File: src/rtl/operand_issue_if.sv
// Token types and the grouped command/token interface for the operand
// issue (transmit) end of the FTk/BTk protocol.
package operand_issue_pkg;
  localparam int WIDTH_DATA = 32;

  typedef struct packed {
    logic                  v;
    logic                  a;
    logic                  r;
    logic                  c;
    logic [WIDTH_DATA-1:0] d;
  } FTk_t;

  typedef struct packed {
    logic n;
    logic t;
    logic v;
    logic c;
  } BTk_t;
endpackage

interface operand_issue_if #(parameter int WIDTH_LEN = 8);
  import operand_issue_pkg::*;

  logic                  I_Start;
  logic [WIDTH_LEN-1:0]  I_Length;
  logic                  I_Cond;
  logic [WIDTH_DATA-1:0] I_Data;
  logic                  I_Data_Valid;
  logic                  O_Data_Ready;
  FTk_t                  O_FTk;
  BTk_t                  I_BTk;
  logic                  O_Busy;
  logic                  O_Done;
  logic                  O_Abort;
  logic                  O_Stall;

  modport master (
    output I_Start, I_Length, I_Cond, I_Data, I_Data_Valid, I_BTk,
    input  O_Data_Ready, O_FTk, O_Busy, O_Done, O_Abort, O_Stall
  );

  modport slave (
    input  I_Start, I_Length, I_Cond, I_Data, I_Data_Valid, I_BTk,
    output O_Data_Ready, O_FTk, O_Busy, O_Done, O_Abort, O_Stall
  );
endinterface

File: src/rtl/operand_issue.sv
// Operand issue: turns a ready/valid word stream into a burst of forward
// tokens, honouring nack, then closes the burst with a release token.
module operand_issue
  import operand_issue_pkg::*;
#(
  parameter int WIDTH_LEN  = 8,
  parameter int HOLD_LIMIT = 16
) (
  input logic             clock,
  input logic             reset,
  operand_issue_if.slave  issue
);

  typedef enum logic [1:0] {IDLE, SEND, RLS, DONE} state_t;

  localparam int STALL_W = $clog2(HOLD_LIMIT + 1);
  localparam logic [STALL_W-1:0]   STALL_MAX = STALL_W'(HOLD_LIMIT);
  localparam logic [WIDTH_LEN-1:0] LEN_ONE   = WIDTH_LEN'(1);

  state_t               state_q, state_d;
  logic [WIDTH_LEN-1:0] count_q, count_d;
  logic [STALL_W-1:0]   stallCnt_q, stallCnt_d;
  FTk_t                 ftk_q, ftk_d;
  logic                 busy_q, busy_d;
  logic                 done_q, done_d;
  logic                 abort_q, abort_d;
  logic                 stall_q, stall_d;

  logic                 accept;
  logic                 load;
  logic [WIDTH_LEN-1:0] wordsLeft;
  logic                 unusedBtkC;

  // The FTk register doubles as the one-entry holding register; wordsLeft
  // counts words still to be pulled from the source.
  always_comb begin
    accept    = (state_q == SEND) && ftk_q.v && !issue.I_BTk.n;
    wordsLeft = count_q - {{(WIDTH_LEN-1){1'b0}}, ftk_q.v};
    load      = (state_q == SEND) && (!ftk_q.v || accept) &&
                issue.I_Data_Valid && (wordsLeft != '0);
  end

  always_comb begin
    state_d    = state_q;
    count_d    = count_q;
    stallCnt_d = stallCnt_q;
    ftk_d      = ftk_q;
    done_d     = 1'b0;
    abort_d    = 1'b0;

    case (state_q)
      IDLE: begin
        if (issue.I_Start) begin
          count_d = issue.I_Length;
          if (issue.I_Length == '0) begin
            state_d = RLS;
            ftk_d   = '0;
            ftk_d.r = 1'b1;
            ftk_d.c = issue.I_Cond;
          end else begin
            state_d = SEND;
          end
        end
      end
      SEND: begin
        if (accept && count_q == LEN_ONE) begin
          state_d    = RLS;
          count_d    = '0;
          stallCnt_d = '0;
          ftk_d      = '0;
          ftk_d.r    = 1'b1;
          ftk_d.c    = issue.I_Cond;
        end else begin
          if (accept) begin
            count_d    = count_q - LEN_ONE;
            stallCnt_d = '0;
            ftk_d.v    = 1'b0;
          end else if (ftk_q.v && issue.I_BTk.n && stallCnt_q < STALL_MAX) begin
            stallCnt_d = stallCnt_q + 1'b1;
          end
          if (load) begin
            ftk_d   = '0;
            ftk_d.v = 1'b1;
            ftk_d.c = issue.I_Cond;
            ftk_d.d = issue.I_Data;
          end
        end
      end
      RLS: begin
        if (issue.I_BTk.v) begin
          state_d = DONE;
          ftk_d   = '0;
          done_d  = 1'b1;
        end
      end
      DONE: state_d = IDLE;
      default: state_d = IDLE;
    endcase

    // Terminate wins over any acceptance or release-ack in the same cycle.
    if (state_q != IDLE && issue.I_BTk.t) begin
      state_d    = IDLE;
      count_d    = '0;
      stallCnt_d = '0;
      ftk_d      = '0;
      done_d     = 1'b0;
      abort_d    = 1'b1;
    end

    busy_d  = (state_d == SEND) || (state_d == RLS);
    stall_d = (stallCnt_d >= STALL_MAX);
  end

  always_ff @(posedge clock) begin
    if (reset) begin
      state_q    <= IDLE;
      count_q    <= '0;
      stallCnt_q <= '0;
      ftk_q      <= '0;
      busy_q     <= 1'b0;
      done_q     <= 1'b0;
      abort_q    <= 1'b0;
      stall_q    <= 1'b0;
    end else begin
      state_q    <= state_d;
      count_q    <= count_d;
      stallCnt_q <= stallCnt_d;
      ftk_q      <= ftk_d;
      busy_q     <= busy_d;
      done_q     <= done_d;
      abort_q    <= abort_d;
      stall_q    <= stall_d;
    end
  end

  assign issue.O_Data_Ready = load;
  assign issue.O_FTk        = ftk_q;
  assign issue.O_Busy       = busy_q;
  assign issue.O_Done       = done_q;
  assign issue.O_Abort      = abort_q;
  assign issue.O_Stall      = stall_q;
  assign unusedBtkC         = issue.I_BTk.c;

endmodule

File: src/flat_wrapper.sv
// flat-port wrapper written by rule: the top's interface ports become plain ports
module operand_issue_flat import operand_issue_pkg::*;
#(
  parameter int WIDTH_LEN  = 8,
  parameter int HOLD_LIMIT = 16
)
  (clock, reset, issue_I_Start, issue_I_Length, issue_I_Cond, issue_I_Data, issue_I_Data_Valid, issue_I_BTk, issue_O_Data_Ready, issue_O_FTk, issue_O_Busy, issue_O_Done, issue_O_Abort, issue_O_Stall);
  operand_issue_if #(.WIDTH_LEN(WIDTH_LEN)) issue_i ();
  input logic clock;
  input logic reset;
  input wire logic [$bits(issue_i.I_Start)-1:0] issue_I_Start;
  input wire logic [$bits(issue_i.I_Length)-1:0] issue_I_Length;
  input wire logic [$bits(issue_i.I_Cond)-1:0] issue_I_Cond;
  input wire logic [$bits(issue_i.I_Data)-1:0] issue_I_Data;
  input wire logic [$bits(issue_i.I_Data_Valid)-1:0] issue_I_Data_Valid;
  input wire logic [$bits(issue_i.I_BTk)-1:0] issue_I_BTk;
  output wire logic [$bits(issue_i.O_Data_Ready)-1:0] issue_O_Data_Ready;
  output wire logic [$bits(issue_i.O_FTk)-1:0] issue_O_FTk;
  output wire logic [$bits(issue_i.O_Busy)-1:0] issue_O_Busy;
  output wire logic [$bits(issue_i.O_Done)-1:0] issue_O_Done;
  output wire logic [$bits(issue_i.O_Abort)-1:0] issue_O_Abort;
  output wire logic [$bits(issue_i.O_Stall)-1:0] issue_O_Stall;
  assign issue_i.I_Start = issue_I_Start;
  assign issue_i.I_Length = issue_I_Length;
  assign issue_i.I_Cond = issue_I_Cond;
  assign issue_i.I_Data = issue_I_Data;
  assign issue_i.I_Data_Valid = issue_I_Data_Valid;
  assign issue_i.I_BTk = issue_I_BTk;
  assign issue_O_Data_Ready = issue_i.O_Data_Ready;
  assign issue_O_FTk = issue_i.O_FTk;
  assign issue_O_Busy = issue_i.O_Busy;
  assign issue_O_Done = issue_i.O_Done;
  assign issue_O_Abort = issue_i.O_Abort;
  assign issue_O_Stall = issue_i.O_Stall;
  operand_issue #(.WIDTH_LEN(WIDTH_LEN), .HOLD_LIMIT(HOLD_LIMIT)) u_core (.clock(clock), .reset(reset), .issue(issue_i));
endmodule
File: config.mk
export PLATFORM = asap7
export DESIGN_NAME = operand_issue_flat
export DESIGN_NICKNAME = d
export VERILOG_FILES = /design/src/rtl/operand_issue_if.sv /design/src/rtl/operand_issue.sv /design/src/flat_wrapper.sv
export SDC_FILE = /design/constraint.sdc
export NUM_CORES = 1
export LEC_CHECK = 0
export ABC_AREA = 1
export BUFFER_PORTS_ARGS = -buffer_cell BUFx2_ASAP7_75t_R
export CAP_MARGIN = 20
export CELL_PAD_IN_SITES_DETAIL_PLACEMENT = 1
export CELL_PAD_IN_SITES_GLOBAL_PLACEMENT = 2
export CORE_UTILIZATION = 35
export CORNER = WC
export CTS_CLUSTER_DIAMETER = 5
export DETAILED_ROUTE_END_ITERATION = 8
export PLACE_DENSITY = 0.94
export SLEW_MARGIN = 10
export SYNTH_ARGS = -nofsm -noshare
export SYNTH_HDL_FRONTEND = slang
export SYNTH_SLANG_ARGS = --single-unit
File: constraint.sdc
# times in ps, capacitances in fF
create_clock -name clock -period 1280 [get_ports clock]
set_input_delay 320 -clock clock [delete_from_list [all_inputs] [get_ports clock]]
set_output_delay 320 -clock clock [all_outputs]
set_load 0.5 [all_outputs]
==> After elaboration in Yosys (flattened, before gate mapping) <==
Cells that the tools add are included.
{ "word_totals": {"ff_bits": 55, "in_bits": 49, "out_inout_bits": 41, "elab_cells": 78} }
{ "op_classes": {"n_addsub": 3, "order_cmp": 2, "n_eq_ne": 12, "mux": 24, "bitwise_logic": 1, "reduce_logical": 24} }
{ "op_table": {"columns": ["op", "count"], "rows": [
  ["two-way mux 36 bit", 5],
  ["case mux 36 bit (3 select lines)", 1],
  ["two-way mux 5 bit", 5],
  ["two-way mux 8 bit", 3],
  ["case mux 8 bit (2 select lines)", 1],
  ["two-way mux 2 bit", 5],
  ["AND reduction 5 bit", 2],
  ["logical AND 1 bit", 9],
  ["equality test 8 x 1 -> 1 bit, second input constant", 1],
  ["logical NOT 8 bit", 1],
  ["case mux 2 bit (4 select lines)", 1],
  ["nonzero test 8 bit", 1],
  ["subtractor 8 x 1 -> 8 bit", 1],
  ["subtractor 8 x 1 -> 8 bit, second input constant", 1],
  ["equality test 2 bit, second input constant", 3],
  ["adder 5 x 1 -> 5 bit, second input constant", 1],
  ["greater-or-equal comparator 5 bit, second input constant", 1],
  ["< comparator 5 bit, second input constant", 1],
  ["equality test 2 x 1 -> 1 bit, second input constant", 2],
  ["inequality test 2 bit, second input constant", 2],
  ["inequality test 4 x 3 -> 1 bit, second input constant", 1],
  ["nonzero test 2 bit", 2],
  ["two-way mux 1 bit", 3],
  ["inequality test 3 x 2 -> 1 bit, second input constant", 1],
  ["10 further kinds", 12]
]} }

==> Depth between registers and ports, before layout <==
Gate-level depths: netlist of the first run.
{ "depth": {"word_depth": 10, "mapped_depth": 11, "depth_no_buf": 9} }

==> Least setup slack after synthesis of the first run <==
No wires, ideal clock.
{ "synth_timing": {"path_kind": "input -> output", "from": "input issue_I_BTk[3]", "to": "output issue_O_Data_Ready", "arrival_time_ps": 517.4, "required_time_ps": 960.0, "slack_ps": 442.6, "path_stages": 6, "path_buffers": 2, "path_cell_list": "INVx1 -> NOR2x1 -> OR3x1 -> AOI21x1 -> BUFx3 -> BUFx2"} }
{ "synth_between": {"elab_chain_len": 6} }
{ "synth_rtl": {"columns": ["element", "line_no", "text"], "rows": [
  ["from (decl)", "flat_wrapper.sv:16", "input wire logic [$bits(issue_i.I_BTk)-1:0] issue_I_BTk;"],
  ["logical NOT 1 bit", "operand_issue.sv:37", "accept = (state_q == SEND) && ftk_q.v && !issue.I_BTk.n;"],
  ["logical AND 1 bit", "operand_issue.sv:37", null],
  ["logical OR 1 bit", "operand_issue.sv:39", "load = (state_q == SEND) && (!ftk_q.v || accept) &&"],
  ["logical AND 1 bit (2 in series)", "operand_issue.sv:39", null],
  ["logical AND 1 bit", "operand_issue.sv:40", "issue.I_Data_Valid && (wordsLeft != '0);"],
  ["to (decl)", "flat_wrapper.sv:17", "output wire logic [$bits(issue_i.O_Data_Ready)-1:0] issue_O_Data_Ready;"]
]} }
Every way passes these cells.

==> Worst setup path after layout of the first run <==
{ "layout_timing": {"from": "register u_core.state_q[1]", "to": "output issue_O_Data_Ready"} }
{ "layout_between": {"elab_chain_len": 7} }
{ "layout_rtl": {"columns": ["element", "line_no", "text"], "rows": [
  ["from (decl)", "operand_issue.sv:20", "state_t state_q, state_d;"],
  ["from (signal assigned)", "operand_issue.sv:125", "state_q <= state_d;"],
  ["equality test 2 x 1 -> 1 bit (*)", "operand_issue.sv:37, operand_issue.sv:39", null],
  ["logical AND 1 bit (2 in series)", "operand_issue.sv:37", null],
  ["logical OR 1 bit", "operand_issue.sv:39", null],
  ["logical AND 1 bit (*) (2 in series)", "operand_issue.sv:39", null],
  ["logical AND 1 bit (*)", "operand_issue.sv:40", null]
]} }
Mark *: on every way between the ends. The rest lies on a longest branch, timed or not.

==> parameters.txt, run 1 <==
Parameter                              Value

Yosys
  Share of flip-flops with an asynchronous set or reset ... 0%
  Netlist area before placement ... 41.4 µm²
  Seq/Total Area, Yosys ... 37.3%
  Number of distinct library cell variants in the gate-level netlist after synthesis ... 25
  Area fraction of the dominant cell type after synthesis ... 37.3%
  Cell types occupying the most area after synthesis ... DFFHQNx1_ASAP7_75t_R 37%, NAND2x1_ASAP7_75t_R 19%, AOI21x1_ASAP7_75t_R 12%
  Synth Net Count ... 403
  Post-Syn Instances ... 354
  Register bit count reported by yosys ... 53
  Synth warn ... 1
  Leading register cell type out of synthesis ... DFFHQNx1_ASAP7_75t_R
  Library cell occupying the most area in the post-synthesis netlist ... DFFHQNx1_ASAP7_75t_R
  Average footprint of a synthesized cell ... 0.117 µm²

Setup path
  Worst endpoint data arrival time ... 586 ps
  Slack of the worst reg-to-reg path ... 521 ps
  Worst Reg-to-Reg Cells ... 9
  Crit Reg-Reg Endpoint ... u_core.issue.O_FTk[32]
  Launching element type of the critical path ... register
  Startpoint of the lowest-slack register-to-register path ... u_core.state_q[1]
  Critical path type ... register to primary output
  Type of element capturing the critical path ... primary output
  Required time of the worst setup path ... 960 ps
  Largest driver fanout on the critical path ... 15

Place
  Total instance count after detailed placement ... 506
  Final weighted congestion in routability-driven placement ... 0.519
  I/O Buffers ... 87
  Worst setup slack before clock tree synthesis ... 384 ps
  Final HPWL DP ... 662 µm

Clocking
  Post CTS Setup Buffer Count ... 0
  Clk Tree Root Cell ... BUFx4_ASAP7_75t_R
  Clock tree from TritonCTS ... built
  Count of clock tree sinks ... 53
  Clk buf depth ... 2
  Maximum level of the CTS H-tree ... 2
  # hold bufs at CTS ... 0
  Worst-skew pair later-pin latency ... 85 ps
  Cells resized by post-CTS repair ... 0
  Clock buffer count from CTS ... 5
  Worst-path clk slew ... 44 ps

Die
  Vertical extent of the die ... 12.9 µm
  Row count ... 39
  Number of top-level pins ... 90
  Core Region ... 114 µm²
  Initial cell density of the core ... 36.4%
  Area enclosed by the die boundary ... 166 µm²
  Floorplan die width ... 12.9 µm

Worst hold path
  Hold Path Depth ... 1
  Hold endpoint ... u_core.issue.O_Stall
  Launch instance of the worst min-delay path ... u_core.issue.O_Stall
  Class of the tightest hold or removal check ... register to register

Timing
  Final-report setup violation count ... 0
  Min Tclk post-route ... 906 ps
  Final hold viol count ... 0
  Slew @ Worst Pin ... 232 ps
  Final cycle utilization of the critical path ... 70.8%
  RSZ-0062 raised after global routing ... false
  Setup TNS Final ... 0 ps
  Worst relative slew slack ... 27.4%
  Peak Freq ... 1.10 GHz
  Setup ws final ... 374 ps
  Final clock skew ... 6.46 ps
  Total count of max-transition violations in the final report ... 0

Power and ir drop
  Sw Pwr ... 0.0264 mW
  Static Leakage ... 588 nW
  Share of total power in combinational logic ... 26.1%
  Register share of total power ... 50.8%
  VDD IR max ... 0.000776 V
  Sw Ratio ... 31.2%
  Design internal power ... 0.0577 mW
  Clk pwr share ... 23.1%
  Power density over the cells ... 1710 mW/mm²

Layout
  Post-layout nets ... 484
  Fillers ... 780
  Share of post-route cells with drive strength above 1 ... 28.4%
  Post-route non-filler standard cell count ... 514
  Diodes inserted ... 0
  Area growth from synthesis to layout ... 19.8%

Route
  DR DRC count ... 0
  Routed length per placed instance ... 1.61 µm
  Routed vias/inst ... 5.75
  Wire length after detailed routing ... 830 µm
  Drt first-iter violations ... 21
  Total iterations of the first detailed-routing run ... 4
  Total via count in the routed design ... 2955
  Final ANT Viol Nets ... 0

Global routing
  Via count of the first global-routing pass ... 3110
  M2 global-route usage ... 13.9%
  Largest net degree at the start of global routing ... 29
  Total track usage ... 6.29%
  Wire length of the first global-routing pass ... 1380 µm
  Total grt overflow ... 0
  M4 track demand over resource ... 2.42%
  M3 Use GR ... 12.3%
  Global-route layer with the greatest usage ... M2

Outcome
  Status ... finished clean

Flow run
  Max Cap Viol ... 0
[cells in the mapped netlist, types with 2 or more instances]
master,count
DFFHQNx1_ASAP7_75t_R,53
INVx2_ASAP7_75t_R,2
AOI21x1_ASAP7_75t_R,44
NAND3x1_ASAP7_75t_R,3
AND2x2_ASAP7_75t_R,11
INVx1_ASAP7_75t_R,60
AO21x1_ASAP7_75t_R,16
BUFx6f_ASAP7_75t_R,3
AND3x1_ASAP7_75t_R,9
OR3x1_ASAP7_75t_R,5
OA21x2_ASAP7_75t_R,7
NOR2x1_ASAP7_75t_R,17
BUFx2_ASAP7_75t_R,11
OAI21x1_ASAP7_75t_R,13
NAND2x1_ASAP7_75t_R,90
[through the flow]
stage	hold slack, ps	instance area, µm²	utilization (%)	power [mW]
5_1_grt	95.2	49.6	43.6	0.0880
3_5_place_dp	91.7	48.8	42.9	0.0670
2_1_floorplan	84.3	41.4	-	0.0622
3_3_place_gp	92.1	48.8	42.9	0.0669
6_report	90.8	49.6	43.6	0.0847
4_1_cts	92.1	49.6	43.6	0.0857
[routing by layer]
metal | part of all wire (%) | wire length [µm]
M6 | 0 | 0
M3 | 46 | 380
M4 | 9.2 | 76
M2 | 40 | 334
M5 | 4.7 | 39
M7 | 0 | 0
[power by group through the flow]
stage / Sequential, mW / Clock [mW] / Combinational, mW
floorplan: 0.0444 / 0 / 0.0177
finish: 0.0430 / 0.0196 / 0.0221
CTS: 0.0430 / 0.0203 / 0.0224
global route: 0.0431 / 0.0214 / 0.0235
detailed placement: 0.0447 / 0 / 0.0223
global placement: 0.0447 / 0 / 0.0222
[flip-flops by register name (all words and copies together) (netlist names)]
register,count
u_core.count_q,8
u_core.issue.O_Abort,1
u_core.issue.O_Done,1
u_core.state_q,2
u_core.stallCnt_q,4
u_core.issue.O_FTk,35
u_core.issue.O_Stall,1
u_core.issue.O_Busy,1
[final cells by class]
cell class                      count  area [µm²]  area share [%]
Inverter                           63        2.83            5.71
Multi-Input combinational cell    221        21.6            43.6
Clock inverter                      1      0.0729           0.147
Clock buffer                        7       0.700            1.41
Tap cell                           78        2.27            4.59
Tie cell                            1      0.0437          0.0882
Timing Repair Buffer               90        6.56            13.2
Sequential cell                    53        15.5            31.2
[worst max-delay path: stages, from the launching register on]
cell	delay (ps)
DFFHQNx1_ASAP7_75t_R	114
INVx2_ASAP7_75t_R	31
NOR2x2_ASAP7_75t_R	60
INVx1_ASAP7_75t_R	92
OR3x1_ASAP7_75t_R	68
AOI21x1_ASAP7_75t_R	73
BUFx2_ASAP7_75t_R	55
[how the worst max path moves through the flow]
stage	to	from	depth (start not counted)	slack, ps
floorplan	issue_O_Data_Ready	issue_I_BTk[3]	6	443
global placement	issue_O_Data_Ready	issue_I_BTk[3]	6	386
detailed placement	issue_O_Data_Ready	issue_I_BTk[3]	6	384
CTS	issue_O_Data_Ready	u_core.state_q[1]	6	369
global route	issue_O_Data_Ready	u_core.state_q[1]	6	341
finish	issue_O_Data_Ready	u_core.state_q[1]	6	374
[logic make-up (layout without fill, tap and decap cells)]
group           count (synthesis)  in the layout  share of synthesized area, %
other cells                     1              1                         0.106
buf+inv                        79            161                          10.3
xor+xnor                        1              1                         0.387
flops                          53             53                          37.3
compound gates                 82             82                          21.8
simple gates                  138            138                          30.0
[layout by cell type, fill, tap and decap left out, types with 2 or more instances in the layout]
| cell | instances |
|---|---|
| BUFx2_ASAP7_75t_R | 91 |
| NAND2x1_ASAP7_75t_R | 90 |
| INVx1_ASAP7_75t_R | 60 |
| DFFHQNx1_ASAP7_75t_R | 53 |
| AOI21x1_ASAP7_75t_R | 44 |
| NOR2x1_ASAP7_75t_R | 17 |
| AO21x1_ASAP7_75t_R | 15 |
| OAI21x1_ASAP7_75t_R | 13 |
| AND2x2_ASAP7_75t_R | 11 |
| AND3x1_ASAP7_75t_R | 9 |
| OA21x2_ASAP7_75t_R | 7 |
| OR3x1_ASAP7_75t_R | 5 |
| BUFx4_ASAP7_75t_R | 5 |
| NAND3x1_ASAP7_75t_R | 3 |
| INVx2_ASAP7_75t_R | 2 |
Power figures use the tool's default switching activity.
==> inputs of run 2 (changes only) <==
--- a/config.mk
+++ b/config.mk
@@ -10,11 +10,11 @@
 export CAP_MARGIN = 20
 export CELL_PAD_IN_SITES_DETAIL_PLACEMENT = 1
 export CELL_PAD_IN_SITES_GLOBAL_PLACEMENT = 2
-export CORE_UTILIZATION = 35
+export CORE_UTILIZATION = 29
 export CORNER = WC
 export CTS_CLUSTER_DIAMETER = 5
 export DETAILED_ROUTE_END_ITERATION = 8
-export PLACE_DENSITY = 0.94
+export PLACE_DENSITY = 0.84
 export SLEW_MARGIN = 10
 export SYNTH_ARGS = -nofsm -noshare
 export SYNTH_HDL_FRONTEND = slang
==> constraint.sdc (replaced) <==
# times in ps, capacitances in fF
create_clock -name clock -period 750 [get_ports clock]
set_input_delay 187.5 -clock clock [delete_from_list [all_inputs] [get_ports clock]]
set_output_delay 187.5 -clock clock [all_outputs]
set_load 0.5 [all_outputs]
==> parameters.txt, run 2 (synthesis gave the netlist of run 1 again) <==
Parameter                              Value

Timing
  Min Tclk post-route ... 666 ps
  Setup TNS Final ... 0 ps
  Worst relative slew slack ... 27.5%
  Final hold viol count ... 0
  Final clock skew ... 6.31 ps
  Final-report setup violation count ... 0
  Total count of max-transition violations in the final report ... 0
  Peak Freq ... 1.50 GHz
  Final cycle utilization of the critical path ... 88.8%
  RSZ-0062 raised after global routing ... false
  Slew @ Worst Pin ... 232 ps

Clocking
  Worst-path clk slew ... 44 ps
  Count of clock tree sinks ... 53
  Maximum level of the CTS H-tree ... 2
  Clock buffer count from CTS ... 5
  Clk Tree Root Cell ... BUFx4_ASAP7_75t_R
  Worst-skew pair later-pin latency ... 87 ps
  Clock tree from TritonCTS ... built
  Post CTS Setup Buffer Count ... 0
  # hold bufs at CTS ... 0
  Clk buf depth ... 2
  Cells resized by post-CTS repair ... 0

Place
  I/O Buffers ... 87
  Final weighted congestion in routability-driven placement ... 0.516
  Final HPWL DP ... 665 µm

Die
  Initial cell density of the core ... 30.0%
  Floorplan die width ... 13.9 µm
  Core Region ... 138 µm²
  Area enclosed by the die boundary ... 195 µm²
  Vertical extent of the die ... 13.9 µm
  Row count ... 43
  Number of top-level pins ... 90

Layout
  Fraction of the core area covered by cells at the end of the flow ... 36.5%
  Share of post-route cells with drive strength above 1 ... 28.8%
  Area growth from synthesis to layout ... 21.6%
  Diodes inserted ... 0
  Commonest cells after routing, fill and taps aside ... 92 x BUFx2_ASAP7_75t_R, 90 x NAND2x1_ASAP7_75t_R, 60 x INVx1_ASAP7_75t_R, 53 x DFFHQNx1_ASAP7_75t_R, 44 x AOI21x1_ASAP7_75t_R
  Most common cell after layout, fill and taps aside ... BUFx2_ASAP7_75t_R
  Largest register FFs ... 35
  Post-layout nets ... 486

Route
  Routed length per placed instance ... 1.64 µm
  Drt first-iter violations ... 60
  Total via count in the routed design ... 2960
  Total iterations of the first detailed-routing run ... 2
  Wire length after detailed routing ... 860 µm
  Amount of wire on M4 after detailed routing ... 66 µm
  DR DRC count ... 0
  Routed vias/inst ... 5.65
  Final ANT Viol Nets ... 0
  Detailed-routed wire length on M3 ... 384 µm
  Sum of routed wire segments on M2 ... 367 µm

Worst hold path
  Launch instance of the worst min-delay path ... u_core.issue.O_Stall
  Hold Path Depth ... 1
  Hold endpoint ... u_core.issue.O_Stall
  Class of the tightest hold or removal check ... register to register

Setup path
  Slack of the worst reg-to-reg path ... 193 ps
  Startpoint of the worst setup timing path ... u_core.state_q[1]
  Cell with the largest stage delay on the worst path ... DFFHQNx1_ASAP7_75t_R
  List of cells traversed by the critical path ... INVx2, NOR2x2, INVx1, OR3x1, AOI21x1, BUFx2
  Crit Reg-Reg Endpoint ... u_core.issue.O_FTk[4]
  Largest driver fanout on the critical path ... 15
  Worst Reg-to-Reg Cells ... 9
  Launching element type of the critical path ... register
  Biggest cell delay along the critical path ... 116 ps
  Type of element capturing the critical path ... primary output
  Startpoint of the lowest-slack register-to-register path ... u_core.state_q[1]
  Critical path type ... register to primary output
  Worst endpoint data arrival time ... 479 ps
  Required time of the worst setup path ... 563 ps

Power and ir drop
  Post-route total power ... 0.154 mW
  Power density over the cells ... 3060 mW/mm²
  VDD IR max ... 0.00114 V
  Static Leakage ... 601 nW

Flow run
  Max Cap Viol ... 0

Global routing
  Largest net degree at the start of global routing ... 36
  Wire length of the first global-routing pass ... 1430 µm
  Via count of the first global-routing pass ... 3037
  Total track usage ... 5.68%
  Total grt overflow ... 0

Outcome
  Status ... finished clean
[run 2: final cells by class]
cell class,instances,area [µm²]
Multi-Input combinational cell,221,21.6
Sequential cell,53,15.5
Inverter,63,2.83
Tap cell,86,2.51
Tie cell,1,0.0437
Timing Repair Buffer,92,6.77
Fill cell,877,87.6
Clock buffer,8,1.09
[run 2: per-layer routing]
layer	global-route usage (%)	vias up	share of wire, %
M1	-	1250	-
M2	12.8	1542	43
M3	10.7	124	45
M4	2.04	44	7.7
M5	2.26	0	4.8
M6	0	0	0
M7	0	-	0
[run 2: worst max-delay path, delay by kind of cell (launching register included)]
family / cells / cell delay (ps)
DFF: 1 / 116
AOI/OAI and AO/OA: 1 / 47
and+or+nand+nor: 2 / 113
buffers and inverters: 3 / 110
[run 2: per-stage QoR]
stage	area (µm²)	hold WS (ps)	instances	setup WS (ps)
2_1_floorplan	41.4	84.3	354	178
3_3_place_gp	49.2	88.8	516	149
3_5_place_dp	49.2	90.2	516	148
4_1_cts	50.3	90.4	524	71.7
5_1_grt	50.3	94.1	524	51.0
6_report	50.3	89.3	524	83.9
[run 2: how the worst max path moves through the flow]
stage,endpoint,slack (ps)
3_3_place_gp,issue_O_Data_Ready,149
6_report,issue_O_Data_Ready,84
5_1_grt,issue_O_Data_Ready,51
2_1_floorplan,issue_O_Data_Ready,178
3_5_place_dp,u_core.issue.O_FTk[32],148
4_1_cts,issue_O_Data_Ready,72
[run 2: power by group]
part | switching (mW) | total (mW) | internal (mW) | leakage (nW)
combinational | 0.0221 | 0.0377 | 0.0152 | 444
clock | 0.0211 | 0.0430 | 0.0219 | 20.0
sequential | 0.00251 | 0.0733 | 0.0706 | 137
